**src/rtl/return_addr_stack.sv**
```systemverilog
// Circular return-address stack: pushes link addresses on calls and hands them back in LIFO order.
// When the stack is full, a push overwrites the oldest entry and the stack keeps working.
module return_addr_stack #(
    parameter int unsigned SIZE  = 32,
    parameter int unsigned DEPTH = 8,
    parameter int unsigned PTR_W = 3
) (
    input  logic             clk,
    input  logic             rst,
    input  logic             flush,
    input  logic             push,
    input  logic [SIZE-1:0]  push_addr,
    input  logic             pop,
    output logic [SIZE-1:0]  top_addr,
    output logic             top_valid,
    output logic             full,
    output logic [PTR_W:0]   count,
    output logic             overflow,
    output logic             underflow
);

    localparam logic [PTR_W:0] DepthCnt = (PTR_W + 1)'(DEPTH);

    logic [SIZE-1:0]  mem [DEPTH];
    logic [PTR_W-1:0] tos_q, tos_d;
    logic [PTR_W:0]   count_q, count_d;
    logic             overflow_q, overflow_d;
    logic             underflow_q, underflow_d;
    logic             we;
    logic [PTR_W-1:0] waddr;
    logic             empty;

    assign empty = (count_q == '0);

    always_comb begin
        tos_d       = tos_q;
        count_d     = count_q;
        overflow_d  = 1'b0;
        underflow_d = 1'b0;
        we          = 1'b0;
        waddr       = tos_q;
        if (flush) begin
            tos_d   = '0;
            count_d = '0;
        end else if (push && pop && !empty) begin
            // Call and return in the same cycle: replace the top in place.
            we = 1'b1;
        end else if (push) begin
            tos_d = tos_q + PTR_W'(1);
            waddr = tos_q + PTR_W'(1);
            we    = 1'b1;
            if (count_q == DepthCnt) begin
                overflow_d = 1'b1;
            end else begin
                count_d = count_q + (PTR_W + 1)'(1);
            end
            underflow_d = pop;
        end else if (pop) begin
            if (empty) begin
                underflow_d = 1'b1;
            end else begin
                tos_d   = tos_q - PTR_W'(1);
                count_d = count_q - (PTR_W + 1)'(1);
            end
        end
    end

    always_ff @(posedge clk) begin
        if (rst) begin
            tos_q       <= '0;
            count_q     <= '0;
            overflow_q  <= 1'b0;
            underflow_q <= 1'b0;
        end else begin
            tos_q       <= tos_d;
            count_q     <= count_d;
            overflow_q  <= overflow_d;
            underflow_q <= underflow_d;
        end
    end

    always_ff @(posedge clk) begin
        if (!rst && we) begin
            mem[waddr] <= push_addr;
        end
    end

    assign top_addr  = empty ? '0 : mem[tos_q];
    assign top_valid = !empty;
    assign full      = (count_q == DepthCnt);
    assign count     = count_q;
    assign overflow  = overflow_q;
    assign underflow = underflow_q;

endmodule

```
**config.mk**
```make
export PLATFORM = asap7
export DESIGN_NAME = return_addr_stack
export DESIGN_NICKNAME = d
export VERILOG_FILES = /design/src/rtl/return_addr_stack.sv
export SDC_FILE = /design/constraint.sdc
export NUM_CORES = 1
export LEC_CHECK = 0
export ABC_CLOCK_PERIOD_IN_PS = 300
export BUFFER_PORTS_ARGS = -buffer_cell BUFx2_ASAP7_75t_R
export CORE_MARGIN = 2
export CORE_UTILIZATION = 54
export CORNER = BC
export DETAILED_ROUTE_END_ITERATION = 10
export GPL_ROUTABILITY_DRIVEN = 0
export PLACE_DENSITY = 0.85
export SLEW_MARGIN = 15
export SYNTH_ARGS = -nofsm -noshare
export SYNTH_HDL_FRONTEND = slang
export SYNTH_SLANG_ARGS = --single-unit
```
**constraint.sdc**
```tcl
# times in ps, capacitances in fF
create_clock -name clk -period 300 [get_ports clk]
set_input_delay 60 -clock clk [delete_from_list [all_inputs] [get_ports clk]]
set_output_delay 60 -clock clk [all_outputs]
set_load 5 [all_outputs]
```
==> results_dict.tcl <==
set metrics [dict create \
    path_cells "BUFx4f, BUFx16f, NAND2x1, OA211x2, OR3x1, OA211x2, BUFx3" \
    cts-root-buf "BUFx4" \
    violations "setup timing" \
    reg2reg_depth 6 \
    drt_iter0_drc 360 \
    path_clk_slew_ps 14 \
    critPathKind "register to output pin" \
    hp-class "primary input to register" \
    cts_tree "done" \
    final_common_cell "DFFHQNx1" \
    post-route-min-period_ps 340 \
    cp.required_ps 240 \
    max_freq_mhz 2940 \
    port_buffers 76 \
    cpMostUsedCell "OA211x2" \
    vias 15000 \
    clock_skew_ps 5.46 \
    cpMaxStageDelayCell "DFFHQNx3" \
    coreArea_sq_um 382 \
    swShare_pct 26.3 \
    cap_viol_max_count 0 \
    setup.worst_path.end_class "output pin" \
    final_cell_mix "DFFHQNx1, INVx1, NAND2x1, AND3x1, OA211x2" \
    tightest_slew_ps 92.4 \
    ir_drop_v 0.00499 \
    die_w_microns 23.7 \
    cts.path.max_buffers 3 \
    drv_slew 0 \
    nFillCells 1678 \
    status "complete, but fails checks" \
    grt_pass1_vias 13500 \
    synth_warnings 1 \
    die_area_sq_um 564 \
    seqPwrFrac_pct 46.2 \
    first_pass_iters 4 \
    ant_nets 0 \
    netlist.area_leader.share_pct 37.1 \
    syn_nets 1629 \
    fin_tns_setup_ps -1179 \
    postSynthCellCount 1591 \
    grt_overflow_total 0 \
    power.leakage_nw 152 \
    dieHeight_microns 23.7 \
    power_switching_mw 1.02 \
    wl_microns 4860 \
    grt_max_degree 53 \
    pwr-share-clk_pct 29.4 \
    m2_length_microns 1580 \
    clock_latency_ps 78 \
    synthToLayoutAreaGrowth_pct 6.15 \
    dr_wl_m3_microns 2360 \
    dp_hpwl_microns 2790 \
    synth.area.top_cells "DFFHQNx1, OA211x2, AO211x2, AO21x2, NAND2x1" \
    vias_per_cell 8.50 \
    rows 72 \
    synth_area_per_cell_sq_um 0.132 \
    ys_seq_elements 268 \
    path_depth 7 \
    ys_types 29 \
    htreeDepth 1 \
    synthesis.area_sq_um 211 \
    place_inst 1683 \
    cp_num_buf_inv 3 \
    numCtsBuffers 31 \
    setup_viol_count_final 32 \
    grt_setup_unrepaired "true" \
    setup_ws_ps -39.6 \
    drive_gt1_share_pct 40.2 \
    ys_seq_area_share_pct 37.1 \
    antenna_cells 0 \
    startpoint_type "register" \
    critPathMaxFanout 25 \
    fin_util_pct 58.5 \
    cp_top_family "compound AO/OA/AOI/OAI gates" \
    nets 1630 \
    hold_viol_final 0 \
    wl_m4_microns 779 \
    slowest_delay_ps 52 \
    drc 0 \
    cts_sinks 268 \
    holdPathStages 3 \
    io_pins 77 \
    synth_area_leader_cell "DFFHQNx1" \
    wl_per_cell_microns 2.76 \
    initial_utilization_pct 55.1 \
    grt_pass1_wl_microns 7340 \
    cp_data_arrival_time_ps 280 \
    grt_util_all_layers_pct 10.0 \
    slew_headroom_pct 71.1 \
    p_int_mw 2.86 \
    combPwrFrac_pct 24.4 \
    final_cells 1758 \
    post-route-period-util_pct 113 \
    p_per_area_nw_per_um2 17400 \
]
==> synthesized netlist by cell type <==
library cell,n
AND2x2,6
AND3x1,134
AND4x1,5
AO211x2,64
AO21x1,45
AO21x2,120
AO32x1,1
AOI211x1,64
AOI21x1,67
BUFx12f,1
BUFx2,115
BUFx3,19
BUFx4f,16
BUFx6f,33
DFFHQNx1,268
FAx1,1
INVx1,207
INVx2,1
NAND2x1,135
NAND3x1,2
NOR2x1,4
NOR3x1,1
OA211x2,133
OA21x2,101
OAI21x1,3
OR3x1,35
OR3x2,3
OR4x1,3
XNOR2x2,4
==> area by class of cell <==
type | instances | area [sq um] | area share, %
Inverter | 208 | 9.13 | 4.08
Clock buffer | 54 | 7.87 | 3.52
Clock inverter | 1 | 0.0729 | 0.0326
Timing Repair Buffer | 152 | 17.3 | 7.76
Tap cell | 144 | 4.20 | 1.88
Multi-Input combinational cell | 931 | 107 | 47.7
Sequential cell | 268 | 78.2 | 35.0
==> power groups by stage <==
stage | registers (mW) | clock network, mW | logic, mW
floorplan | 1.82 | 0 | 0.802
CTS | 1.79 | 1.14 | 0.936
finish | 1.79 | 1.14 | 0.945
global route | 1.80 | 1.18 | 0.980
detailed placement | 1.84 | 0 | 0.883
global placement | 1.83 | 0 | 0.873
==> kinds of logic after synthesis <==
kind of cell / after synthesis / share of synthesized area (%)
buffers and inverters: 392 / 12.4
DFF: 268 / 37.1
AOI/OAI and AO/OA: 598 / 36.3
and+or+nand+nor: 328 / 13.8
adders and majority gates: 1 / 0.0969
xor gates and xnor gates: 4 / 0.305
==> per-stage QoR <==
step | instance area [sq um] | power [mW] | hold slack, ps | setup WS (ps)
after global routing | 224 | 3.96 | 1.46 | -46.1
after CTS | 223 | 3.87 | 2.96 | -34.8
after floorplan | 211 | 2.62 | 36.6 | 58.4
final | 224 | 3.88 | 5.62 | -39.6
after global placement | 210 | 2.71 | 37.4 | 29.9
after detailed placement | 210 | 2.72 | 37.7 | 28.7
==> repair_timing <==
action                     4_1_cts  5_1_grt
setup endpoints to repair       33       33
hold endpoints to repair         1        0
hold buffers                     1        0
pin swaps                        1        0
resized for setup               80       15
setup buffers                    9        0
cloned                          10        0
==> final timing paths <==
kind	from	end	slack, ps
setup / recovery	register	top_addr[29]	-40
setup reg to reg	count[0]$_SDFFE_PP0P_	mem[7][11]$_DFFE_PP_	40
hold / removal	push_addr[6]	mem[4][6]$_DFFE_PP_	6
hold reg to reg	mem[4][1]$_DFFE_PP_	mem[4][1]$_DFFE_PP_	38
==> worst reg2reg max path, stage by stage (launching register included) <==
cell	delay [ps]
DFFHQNx2	51
AND4x1	31
OA211x2	34
XNOR2x2	39
BUFx3	40
AND3x1	42
AO21x2	12
==> sequential cells by signal (all words and copies together), names as in the netlist, named ones only <==
name and count:
mem 256, count 4, tos_q 3, overflow 1, underflow 1
==> per-layer routing <==
| layer | track usage [%] | vias up | share of wire, % |
|---|---|---|---|
| M7 | 0 | - | 0 |
| M6 | 0 | 0 | 0 |
| M5 | 1.96 | 0 | 2.9 |
| M4 | 2.89 | 142 | 16 |
| M3 | 20.7 | 1298 | 49 |
| M2 | 23.1 | 8059 | 32 |
| M1 | - | 5451 | - |
Note: power is estimated with default switching activity, not from simulation.
